## src/rtl/matrix_gen_if.sv

```systemverilog
// Matrix offer port: flat row-major matrix plus its shape and index, handed over on a valid/ready handshake.
interface matrix_gen_if #(
    parameter int MAX_DIM = 5,
    parameter int ELEM_W  = 8
);
    logic [MAX_DIM*MAX_DIM*ELEM_W-1:0] out_matrix_flat;
    logic [3:0]                        out_m;
    logic [3:0]                        out_n;
    logic [3:0]                        out_idx;
    logic                              out_valid;
    logic                              out_ready;

    modport master (
        output out_matrix_flat, out_m, out_n, out_idx, out_valid,
        input  out_ready
    );

    modport slave (
        input  out_matrix_flat, out_m, out_n, out_idx, out_valid,
        output out_ready
    );
endinterface

```

## src/rtl/matrix_gen_engine.sv

```systemverilog
// Random-matrix generator: takes ASCII m, n, count, fills matrices from a 16-bit LFSR by rejection sampling.
// Optional per-command element range (lo, hi digits) enabled by defining GEN_RANGE_CMD_EN.
module matrix_gen_engine #(
    parameter int          MAX_DIM   = 5,
    parameter int          ELEM_W    = 8,
    parameter int          MAX_NUM   = 4,
    parameter int          ELEM_MIN  = 0,
    parameter int          ELEM_MAX  = 9,
    parameter logic [15:0] LFSR_SEED = 16'hACE1
) (
    input  logic              clk,
    input  logic              rst_n,
    input  logic              start_i,
    input  logic [7:0]        uart_data_i,
    input  logic              uart_data_valid_i,
    matrix_gen_if.master      bus,
    output logic              busy_o,
    output logic              gen_done_o,
    output logic              error_o,
    output logic [1:0]        err_code_o
);

    localparam int FLAT_W = MAX_DIM * MAX_DIM * ELEM_W;
    localparam int SPAN   = ELEM_MAX - ELEM_MIN;
    localparam int CW     = ($clog2(SPAN + 1) < 1) ? 1 : $clog2(SPAN + 1);

    typedef enum logic [3:0] {
        S_IDLE, S_RX_M, S_RX_N, S_RX_NUM, S_RX_LO, S_RX_HI,
        S_FILL, S_PRESENT, S_DONE, S_ERR
    } state_e;

    typedef enum logic [1:0] {
        ERR_NONE  = 2'd0,
        ERR_DIM   = 2'd1,
        ERR_COUNT = 2'd2,
        ERR_DIGIT = 2'd3
    } err_e;

    state_e              state_q, state_d;
    err_e                err_code_q, err_code_d;
    logic [15:0]         lfsr_q, lfsr_d;
    logic [3:0]          m_q, m_d, n_q, n_d, num_q, num_d, idx_q, idx_d;
    logic [3:0]          i_q, i_d, j_q, j_d;
    logic [FLAT_W-1:0]   flat_q, flat_d;
    logic [ELEM_W-1:0]   range_lo, range_hi;

`ifdef GEN_RANGE_CMD_EN
    logic [ELEM_W-1:0]   lo_q, lo_d, hi_q, hi_d;
    assign range_lo = lo_q;
    assign range_hi = hi_q;
`else
    assign range_lo = ELEM_W'(ELEM_MIN);
    assign range_hi = ELEM_W'(ELEM_MAX);
`endif

    // Byte decode: for ASCII digits the low nibble is already the value.
    logic       digit_ok, dim_ok, count_ok;
    logic [3:0] digit;
    assign digit_ok = (uart_data_i >= 8'h30) && (uart_data_i <= 8'h39);
    assign digit    = uart_data_i[3:0];
    assign dim_ok   = (digit != 4'd0) && (int'(digit) <= MAX_DIM);
    assign count_ok = (digit != 4'd0) && (int'(digit) <= MAX_NUM);

    logic [CW-1:0]     cand;
    logic              cand_ok;
    logic [ELEM_W-1:0] elem_val;
    int                wr_idx;
    assign cand     = lfsr_q[CW-1:0];
    assign cand_ok  = ELEM_W'(cand) <= (range_hi - range_lo);
    assign elem_val = range_lo + ELEM_W'(cand);
    assign wr_idx   = int'(i_q) * int'(n_q) + int'(j_q);

    logic enter_fill;

    always_comb begin
        // NOTE: every next-state variable is defaulted first so no path can infer a latch.
        state_d    = state_q;
        err_code_d = err_code_q;
        lfsr_d     = lfsr_q;
        m_d        = m_q;
        n_d        = n_q;
        num_d      = num_q;
        idx_d      = idx_q;
        i_d        = i_q;
        j_d        = j_q;
        flat_d     = flat_q;
        enter_fill = 1'b0;
`ifdef GEN_RANGE_CMD_EN
        lo_d       = lo_q;
        hi_d       = hi_q;
`endif
        case (state_q)
            S_IDLE: begin
                if (start_i) begin
                    err_code_d = ERR_NONE;
                    state_d    = S_RX_M;
                end
            end
            S_RX_M: begin
                if (uart_data_valid_i) begin
                    if (!digit_ok) begin
                        err_code_d = ERR_DIGIT;
                        state_d    = S_ERR;
                    end else if (!dim_ok) begin
                        err_code_d = ERR_DIM;
                        state_d    = S_ERR;
                    end else begin
                        m_d     = digit;
                        state_d = S_RX_N;
                    end
                end
            end
            S_RX_N: begin
                if (uart_data_valid_i) begin
                    if (!digit_ok) begin
                        err_code_d = ERR_DIGIT;
                        state_d    = S_ERR;
                    end else if (!dim_ok) begin
                        err_code_d = ERR_DIM;
                        state_d    = S_ERR;
                    end else begin
                        n_d     = digit;
                        state_d = S_RX_NUM;
                    end
                end
            end
            S_RX_NUM: begin
                if (uart_data_valid_i) begin
                    if (!digit_ok) begin
                        err_code_d = ERR_DIGIT;
                        state_d    = S_ERR;
                    end else if (!count_ok) begin
                        err_code_d = ERR_COUNT;
                        state_d    = S_ERR;
                    end else begin
                        num_d = digit;
                        idx_d = 4'd0;
`ifdef GEN_RANGE_CMD_EN
                        state_d = S_RX_LO;
`else
                        state_d    = S_FILL;
                        enter_fill = 1'b1;
`endif
                    end
                end
            end
`ifdef GEN_RANGE_CMD_EN
            S_RX_LO: begin
                if (uart_data_valid_i) begin
                    if (!digit_ok || int'(digit) < ELEM_MIN || int'(digit) > ELEM_MAX) begin
                        err_code_d = ERR_DIGIT;
                        state_d    = S_ERR;
                    end else begin
                        lo_d    = ELEM_W'(digit);
                        state_d = S_RX_HI;
                    end
                end
            end
            S_RX_HI: begin
                if (uart_data_valid_i) begin
                    if (!digit_ok || ELEM_W'(digit) < lo_q || int'(digit) > ELEM_MAX) begin
                        err_code_d = ERR_DIGIT;
                        state_d    = S_ERR;
                    end else begin
                        hi_d       = ELEM_W'(digit);
                        state_d    = S_FILL;
                        enter_fill = 1'b1;
                    end
                end
            end
`endif
            S_FILL: begin
                lfsr_d = {lfsr_q[14:0], lfsr_q[15] ^ lfsr_q[13] ^ lfsr_q[12] ^ lfsr_q[10]};
                if (cand_ok) begin
                    for (int k = 0; k < MAX_DIM * MAX_DIM; k++) begin
                        if (k == wr_idx) flat_d[k*ELEM_W +: ELEM_W] = elem_val;
                    end
                    if (j_q == n_q - 4'd1) begin
                        j_d = 4'd0;
                        if (i_q == m_q - 4'd1) state_d = S_PRESENT;
                        else                   i_d     = i_q + 4'd1;
                    end else begin
                        j_d = j_q + 4'd1;
                    end
                end
            end
            S_PRESENT: begin
                if (bus.out_ready) begin
                    if (idx_q == num_q - 4'd1) begin
                        state_d = S_DONE;
                    end else begin
                        idx_d      = idx_q + 4'd1;
                        state_d    = S_FILL;
                        enter_fill = 1'b1;
                    end
                end
            end
            S_DONE:  state_d = S_IDLE;
            S_ERR:   state_d = S_RX_M;
            default: state_d = S_IDLE;
        endcase

        if (enter_fill) begin
            flat_d = '0;
            i_d    = 4'd0;
            j_d    = 4'd0;
        end
    end

    // NOTE: sequential state uses <= so every register samples pre-edge values.
    always_ff @(posedge clk) begin
        if (!rst_n) begin
            state_q    <= S_IDLE;
            err_code_q <= ERR_NONE;
            lfsr_q     <= LFSR_SEED;
            m_q        <= 4'd0;
            n_q        <= 4'd0;
            num_q      <= 4'd0;
            idx_q      <= 4'd0;
            i_q        <= 4'd0;
            j_q        <= 4'd0;
            flat_q     <= '0;
`ifdef GEN_RANGE_CMD_EN
            lo_q       <= ELEM_W'(ELEM_MIN);
            hi_q       <= ELEM_W'(ELEM_MAX);
`endif
        end else begin
            state_q    <= state_d;
            err_code_q <= err_code_d;
            lfsr_q     <= lfsr_d;
            m_q        <= m_d;
            n_q        <= n_d;
            num_q      <= num_d;
            idx_q      <= idx_d;
            i_q        <= i_d;
            j_q        <= j_d;
            flat_q     <= flat_d;
`ifdef GEN_RANGE_CMD_EN
            lo_q       <= lo_d;
            hi_q       <= hi_d;
`endif
        end
    end

    assign bus.out_matrix_flat = flat_q;
    assign bus.out_m           = m_q;
    assign bus.out_n           = n_q;
    assign bus.out_idx         = idx_q;
    assign bus.out_valid       = (state_q == S_PRESENT);
    assign busy_o              = (state_q == S_FILL) || (state_q == S_PRESENT);
    assign gen_done_o          = (state_q == S_DONE);
    assign error_o             = (state_q == S_ERR);
    assign err_code_o          = err_code_q;

endmodule

```

## src/flat_wrapper.sv

```systemverilog
// flat-port wrapper written by rule: the top's interface ports become plain ports
module matrix_gen_engine_flat 
#(
    parameter int          MAX_DIM   = 5,
    parameter int          ELEM_W    = 8,
    parameter int          MAX_NUM   = 4,
    parameter int          ELEM_MIN  = 0,
    parameter int          ELEM_MAX  = 9,
    parameter logic [15:0] LFSR_SEED = 16'hACE1
)
  (clk, rst_n, start_i, uart_data_i, uart_data_valid_i, busy_o, gen_done_o, error_o, err_code_o, bus_out_matrix_flat, bus_out_m, bus_out_n, bus_out_idx, bus_out_valid, bus_out_ready);
  matrix_gen_if #(.MAX_DIM(MAX_DIM), .ELEM_W(ELEM_W)) bus_i ();
  input  logic clk;
  input  logic rst_n;
  input  logic start_i;
  input  logic [7:0] uart_data_i;
  input  logic uart_data_valid_i;
  output logic busy_o;
  output logic gen_done_o;
  output logic error_o;
  output logic [1:0] err_code_o;
  output wire logic [$bits(bus_i.out_matrix_flat)-1:0] bus_out_matrix_flat;
  output wire logic [$bits(bus_i.out_m)-1:0] bus_out_m;
  output wire logic [$bits(bus_i.out_n)-1:0] bus_out_n;
  output wire logic [$bits(bus_i.out_idx)-1:0] bus_out_idx;
  output wire logic [$bits(bus_i.out_valid)-1:0] bus_out_valid;
  input wire logic [$bits(bus_i.out_ready)-1:0] bus_out_ready;
  assign bus_out_matrix_flat = bus_i.out_matrix_flat;
  assign bus_out_m = bus_i.out_m;
  assign bus_out_n = bus_i.out_n;
  assign bus_out_idx = bus_i.out_idx;
  assign bus_out_valid = bus_i.out_valid;
  assign bus_i.out_ready = bus_out_ready;
  matrix_gen_engine #(.MAX_DIM(MAX_DIM), .ELEM_W(ELEM_W), .MAX_NUM(MAX_NUM), .ELEM_MIN(ELEM_MIN), .ELEM_MAX(ELEM_MAX), .LFSR_SEED(LFSR_SEED)) u_core (.clk(clk), .rst_n(rst_n), .start_i(start_i), .uart_data_i(uart_data_i), .uart_data_valid_i(uart_data_valid_i), .bus(bus_i), .busy_o(busy_o), .gen_done_o(gen_done_o), .error_o(error_o), .err_code_o(err_code_o));
endmodule
```

## config.mk

```make
export PLATFORM = asap7
export DESIGN_NAME = matrix_gen_engine_flat
export DESIGN_NICKNAME = d
export VERILOG_FILES = /design/src/rtl/matrix_gen_if.sv /design/src/rtl/matrix_gen_engine.sv /design/src/flat_wrapper.sv
export SDC_FILE = /design/constraint.sdc
export NUM_CORES = 1
export LEC_CHECK = 0
export BUFFER_PORTS_ARGS = -buffer_cell BUFx3_ASAP7_75t_R
export CORE_MARGIN = 1.2
export CORE_UTILIZATION = 59
export CORNER = TC
export CTS_BUF_LIST = BUFx8_ASAP7_75t_R
export DETAILED_ROUTE_END_ITERATION = 12
export PLACE_DENSITY_LB_ADDON = 0.15
export SLEW_MARGIN = 30
export SYNTH_ARGS = -nofsm -noshare
export SYNTH_HDL_FRONTEND = slang
export SYNTH_SLANG_ARGS = --single-unit
export TNS_END_PERCENT = 1
```

## constraint.sdc

```tcl
# times in ps, capacitances in fF
create_clock -name clk -period 1560 [get_ports clk]
set_input_delay 468 -clock clk [delete_from_list [all_inputs] [get_ports clk]]
set_output_delay 468 -clock clk [all_outputs]
set_load 0.5 [all_outputs]
```

==> impl_metrics.json, run 1 <==
{
  "final_cell_mix": "157 x INVx1, 146 x DFFHQNx1, 134 x BUFx3, 100 x TIELOx1, 69 x AO21x1",
  "nNetsFinal": 1120,
  "slew_viol_final": 0,
  "n_antenna_cell": 0,
  "yosys.area.top_type": "DFFHQNx1",
  "m2_usage_pct": 23.7,
  "reg2reg_from": "u_core.i_q[2]$_SDFFE_PP0P_",
  "grt_usage_pct": 10.3,
  "synth-compound-area-share_pct": 24.5,
  "die_area_um2": 290,
  "ant_nets": 0,
  "clkSinkCount": 146,
  "synthToLayoutAreaGrowth_pct": 11.0,
  "synth_cell_types": 40,
  "yosys_warnings": 1,
  "core_area_um2": 208,
  "critPathLaunchType": "register",
  "fp-row-count": 53,
  "synth_xor_xnor_area_share_pct": 3.19,
  "gr-total-overflow": 0,
  "fillers": 1127,
  "layout-drive-gt1-share_pct": 29.8,
  "outcome": "complete, no violations",
  "synth_area_um2": 126,
  "fin_crit_sh_pct": 53.2,
  "finClkSkew_ps": 6.42,
  "drt_drc_violations_left": 0,
  "hpwl_mm": 1.87,
  "cts-root-buf": "BUFx8",
  "worstPathRequired_ps": 1616,
  "clock_latency_ps": 65,
  "synth_area_leaders": "DFFHQNx1 34%, BUFx2 9.5%, AOI211x1 8.7%",
  "rr_worst_depth": 16,
  "setup_viol": 0,
  "avgSynthCellArea_um2": 0.125,
  "fin_util_pct": 67.3,
  "tightest_slew_ps": 177,
  "rsz0062_at_grt": "no",
  "grt_pass1_vias": 7985,
  "synth_comb_area_leader": "compound AO/OA/AOI/OAI gates",
  "power.leakage_nw": 139,
  "final_common_cell": "INVx1",
  "grt_pass1_wl_mm": 3.96,
  "wl_per_cell_um": 2.09,
  "final_hold_viol_count": 0,
  "via_per_inst": 7.15,
  "ys_seq_area_share_pct": 33.8,
  "numCtsBuffers": 17,
  "netlist.area_leader.share_pct": 33.8,
  "path_max_fanout": 26,
  "cts-hold-fix-buffers": 0,
  "die_h_um": 17.0,
  "synth_simple_gate_area_share_pct": 21.3,
  "cts_setup_buffers": 0,
  "htreeDepth": 4,
  "max_cap_viol_count": 0,
  "power.density_nw_per_um2": 1590,
  "grt_start_max_net_pins": 36,
  "min_period_ps": 830,
  "cp-end-kind": "register",
  "first_pass_iters": 4,
  "critical_path_class": "reg -> reg",
  "fmax_mhz": 1210,
  "portBuffers": 130,
  "cts.repair.resized": 0,
  "cts_max_path_buffers": 2,
  "r2r_end": "u_core.bus.out_matrix_flat[11]$_SDFFE_PP0P_",
  "ff2ff_setup_slack_ps": 730,
  "max-slew-margin-rel_pct": 44.8,
  "setup_tns_ps": 0,
  "m3_usage_pct": 20.4,
  "cts_tree": "built",
  "die_w_um": 17.0,
  "critical_path.endpoint": "u_core.bus.out_matrix_flat[11]$_SDFFE_PP0P_",
  "clkSlewWorstSetupHoldPaths_ps": 19,
  "grt_use_m4_pct": 3.47,
  "io_pins": 231,
  "drt-initial-drc-count": 257,
  "grt_busiest_layer": "M2",
  "ir_drop_v": 0.000767,
  "synth_fa_ha_area_share_pct": 1.34,
  "via_count": 8721,
  "start_util_pct": 60.7,
  "ys_ff_latch": 146,
  "hold_class": "reg -> reg",
  "gp_congestion": 0.570,
  "critPathLaunch": "u_core.i_q[2]$_SDFFE_PP0P_",
  "arrival_ps": 886,
  "wl_mm": 2.55,
  "synthCells": 1008
}
## routing by layer
layer | part of all wire (%) | up-vias | wire (µm)
M4 | 10 | 145 | 261
M3 | 47 | 578 | 1210
M1 | - | 3407 | -
M2 | 38 | 4591 | 956
M7 | 0 | - | 0
M6 | 0 | 0 | 0
M5 | 4.9 | 0 | 124
## critical path: stages (launching register included)
cell and delay (ps):
DFFHQNx1 99, OR2x2 44, XNOR2x2 30, XNOR2x2 38
FAx1 97, INVx1 25, FAx1 37, FAx1 56
AND5x1 52, OR3x1 20, XNOR2x2 38, OA211x2 41
AO32x2 69, BUFx3 59, BUFx16f 40, NAND3x2 26
AOI211x1 27
## final cells by class
type / count / area [µm²] / share of cell area (%)
clock buffer: 17 / 2.97 / 2.13
clock inverter: 15 / 2.36 / 1.69
inverter: 156 / 6.82 / 4.88
multi-input combinational: 532 / 63.4 / 45.3
sequential: 146 / 42.6 / 30.4
tap: 106 / 3.09 / 2.21
tie: 100 / 4.37 / 3.13
timing repair buffer: 147 / 14.3 / 10.2
## sequential cells by signal, indices dropped and copies added, names as in the netlist
register,cells
u_core.num_q,4
u_core.lfsr_q,16
u_core.bus.out_idx,4
u_core.bus.out_matrix_flat,100
u_core.err_code_o,2
u_core.state_q,4
u_core.bus.out_m,4
u_core.i_q,4
u_core.bus.out_n,4
u_core.j_q,4
## stage by stage
stage,hold WS [ps],instances,area [µm²],power (mW),setup WS (ps)
5_1_grt,60.6,1219,140,0.227,702
3_5_place_dp,58.4,1185,134,0.134,705
3_3_place_gp,58.3,1174,132,0.133,654
6_report,58.5,1219,140,0.222,730
4_1_cts,58.9,1217,140,0.222,739
2_1_floorplan,56.3,1107,130,0.135,772
## logic make-up after synthesis
logic type,count (synthesis)
buffers and inverters,329
AO/OA/AOI/OAI,247
XOR/XNOR,25
other,1
adder cells (fa/ha/maj),9
flip-flops,146
AND/OR/NAND/NOR,251
## Yosys cell counts, drive strengths merged
| cell | n |
|---|---|
| AND2 | 13 |
| AND3 | 28 |
| AND4 | 68 |
| AND5 | 2 |
| AO21 | 69 |
| AO211 | 2 |
| AO22 | 2 |
| AO221 | 5 |
| AO31 | 1 |
| AO32 | 2 |
| AOI21 | 10 |
| AOI211 | 63 |
| AOI22 | 1 |
| BUF | 173 |
| DFFHQN | 146 |
| FA | 7 |
| INV | 156 |
| MAJ | 2 |
| NAND2 | 44 |
| NAND3 | 20 |
| NOR2 | 18 |
| NOR3 | 3 |
| OA21 | 17 |
| OA211 | 64 |
| OA22 | 2 |
| OAI21 | 8 |
| OAI22 | 1 |
| OR2 | 12 |
| OR3 | 35 |
| OR4 | 7 |
| OR5 | 1 |
| TIELO | 1 |
| XNOR2 | 21 |
| XOR2 | 4 |
## worst min-delay path by stage
stage	startpoint	to	slack, ps	cells after the start
global placement	u_core.bus.out_matrix_flat[98]$_SDFFE_PP0P_	u_core.bus.out_matrix_flat[98]$_SDFFE_PP0P_	58	1
detailed placement	u_core.bus.out_matrix_flat[18]$_SDFFE_PP0P_	u_core.bus.out_matrix_flat[18]$_SDFFE_PP0P_	58	1
global route	u_core.bus.out_matrix_flat[1]$_SDFFE_PP0P_	u_core.bus.out_matrix_flat[1]$_SDFFE_PP0P_	61	1
finish	u_core.bus.out_matrix_flat[49]$_SDFFE_PP0P_	u_core.bus.out_matrix_flat[49]$_SDFFE_PP0P_	58	1
CTS	u_core.bus.out_matrix_flat[18]$_SDFFE_PP0P_	u_core.bus.out_matrix_flat[18]$_SDFFE_PP0P_	59	1
floorplan	u_core.bus.out_matrix_flat[96]$_SDFFE_PP0P_	u_core.bus.out_matrix_flat[96]$_SDFFE_PP0P_	56	1
## report_power, final
part           switching (mW)  internal [mW]
combinational         0.00858        0.00690
sequential            0.00232          0.113
clock                  0.0491         0.0427
total                  0.0600          0.162
Power figures use the tool's default switching activity.
==> inputs of run 2 (changes only) <==
CORE_UTILIZATION = 57   (was 59)
clock period = 870 ps   (was 1560 ps; I/O delays follow)
==> impl_metrics.json, run 2 (synthesis gave the netlist of run 1 again) <==
{
  "outcome": "complete, no violations",
  "min_period_ps": 772,
  "hold_class": "reg -> reg",
  "final_hold_viol_count": 0,
  "holdWs_ps": 58.2,
  "clkSinkCount": 146,
  "max_cap_viol_count": 0,
  "r2r_end": "u_core.bus.out_matrix_flat[3]$_SDFFE_PP0P_",
  "hpwl_mm": 1.81,
  "cpPeakStageDelay_ps": 99,
  "layout-drive-gt1-share_pct": 29.6,
  "power.density_nw_per_um2": 2860,
  "cts-root-buf": "BUFx8",
  "grt_usage_pct": 9.85,
  "path_cells": "OR2x2 > XNOR2x2 > XNOR2x2 > FAx1 > INVx1 > FAx1 > FAx1 > AND5x1 > OR3x1 > XNOR2x2 > OA211x2 > AO32x2 > BUFx6f > NAND3x2 > AOI211x1",
  "cts_setup_buffers": 0,
  "ant_nets": 0,
  "wl_per_cell_um": 2.04,
  "critical_path_class": "reg -> reg",
  "ir_drop_v": 0.00157,
  "power.leakage_nw": 136,
  "drt-initial-drc-count": 237,
  "first_pass_iters": 4,
  "start_util_pct": 58.4,
  "finalInstanceArea_um2": 138,
  "n_antenna_cell": 0,
  "arrival_ps": 825,
  "path_depth": 15,
  "gr-total-overflow": 0,
  "dp_cells": 1185,
  "p_total_uw": 395,
  "via_count": 8650,
  "setup_viol": 0,
  "fp-row-count": 54,
  "cts-hold-fix-buffers": 0,
  "largest_reg_flops": 100,
  "final_cell_mix": "156 x INVx1, 146 x DFFHQNx1, 136 x BUFx3, 100 x TIELOx1, 69 x AO21x1",
  "cts.repair.resized": 0,
  "numCtsBuffers": 17,
  "cts_max_path_buffers": 2,
  "critPathLaunchType": "register",
  "path_max_fanout": 33,
  "min_path_cells": 1,
  "final_common_cell": "INVx1",
  "finClkSkew_ps": 4.53,
  "fin_crit_sh_pct": 88.8,
  "io_pins": 231,
  "grt_pass1_vias": 7987,
  "core_area_um2": 216,
  "min-delay-start": "u_core.bus.out_matrix_flat[99]$_SDFFE_PP0P_",
  "grt_pass1_wl_mm": 3.92,
  "worstPathRequired_ps": 922,
  "rsz0062_at_grt": "no",
  "htreeDepth": 4,
  "clock_latency_ps": 64,
  "nNetsFinal": 1116,
  "placed_area_um2": 133,
  "slew_viol_final": 0,
  "gp_congestion": 0.544,
  "fmax_mhz": 1290,
  "cts_tree": "built",
  "setup_tns_ps": 0,
  "portBuffers": 130,
  "tightest_slew_ps": 217,
  "wl_mm": 2.48,
  "final_cells": 1216,
  "via_per_inst": 7.11,
  "clkSlewWorstSetupHoldPaths_ps": 17,
  "drt_drc_violations_left": 0,
  "max-slew-margin-rel_pct": 32.3,
  "ff2ff_setup_slack_ps": 98,
  "cp_slowest_cell": "FAx1",
  "die_w_um": 17.3,
  "critPathTopFamily": "adder cells",
  "die_area_um2": 298,
  "reg2reg_from": "u_core.bus.out_n[3]$_SDFFE_PN0P_",
  "die_h_um": 17.3,
  "cp-end-kind": "register",
  "rr_worst_depth": 15,
  "synthToLayoutAreaGrowth_pct": 9.67,
  "cp_num_buf_inv": 2,
  "grt_start_max_net_pins": 64,
  "min_to": "u_core.bus.out_matrix_flat[99]$_SDFFE_PP0P_"
}
[run 2: cell count changes in the layout (fill, tap and decap cells not counted), sizes merged]
cell	previous run	this run
BUF	164	161
CKINVDC	4	3
INV	167	166
[run 2: worst max path at each step]
stage / end / slack [ps] / start
final: u_core.bus.out_matrix_flat[3]$_SDFFE_PP0P_ / 98 / u_core.bus.out_n[3]$_SDFFE_PN0P_
after global routing: u_core.bus.out_matrix_flat[42]$_SDFFE_PP0P_ / 71 / u_core.bus.out_n[3]$_SDFFE_PN0P_
after CTS: u_core.bus.out_matrix_flat[73]$_SDFFE_PP0P_ / 106 / u_core.bus.out_n[3]$_SDFFE_PN0P_
after detailed placement: u_core.bus.out_matrix_flat[123]$_SDFFE_PP0P_ / 112 / u_core.bus.out_n[3]$_SDFFE_PN0P_
after global placement: u_core.bus.out_matrix_flat[48]$_SDFFE_PP0P_ / 112 / u_core.bus.out_n[3]$_SDFFE_PN0P_
after floorplan: u_core.bus.out_matrix_flat[65]$_SDFFE_PP0P_ / 182 / u_core.i_q[2]$_SDFFE_PP0P_
[run 2: report_power, final]
part           internal (mW)  switching (mW)
clock network         0.0784          0.0840
logic                 0.0112          0.0151
registers              0.202         0.00409
[run 2: metrics by stage]
step	worst slack [ps]	utilization, %
2_1_floorplan	182	-
3_3_place_gp	112	61.5
3_5_place_dp	112	61.8
4_1_cts	106	64.1
5_1_grt	71.1	64.1
6_report	97.6	64.1
[run 2: layout make-up]
type	instances	area [µm²]
Fill cell	1223	77.5
Tie cell	100	4.37
Clock inverter	13	1.88
Multi-Input combinational cell	532	63.4
Clock buffer	18	3.15
Sequential cell	146	42.6
Inverter	156	6.82
Tap cell	108	3.15
Timing Repair Buffer	143	12.9
[run 2: metal layers]
layer  routed length (µm)  vias up  track usage (%)
M1                      -     3396                -
M2                    984     4599             22.9
M3                   1220      503             19.6
M4                    174      152             2.78
M5                    105        0             2.82
M6                      0        0                0
M7                      0        -                0
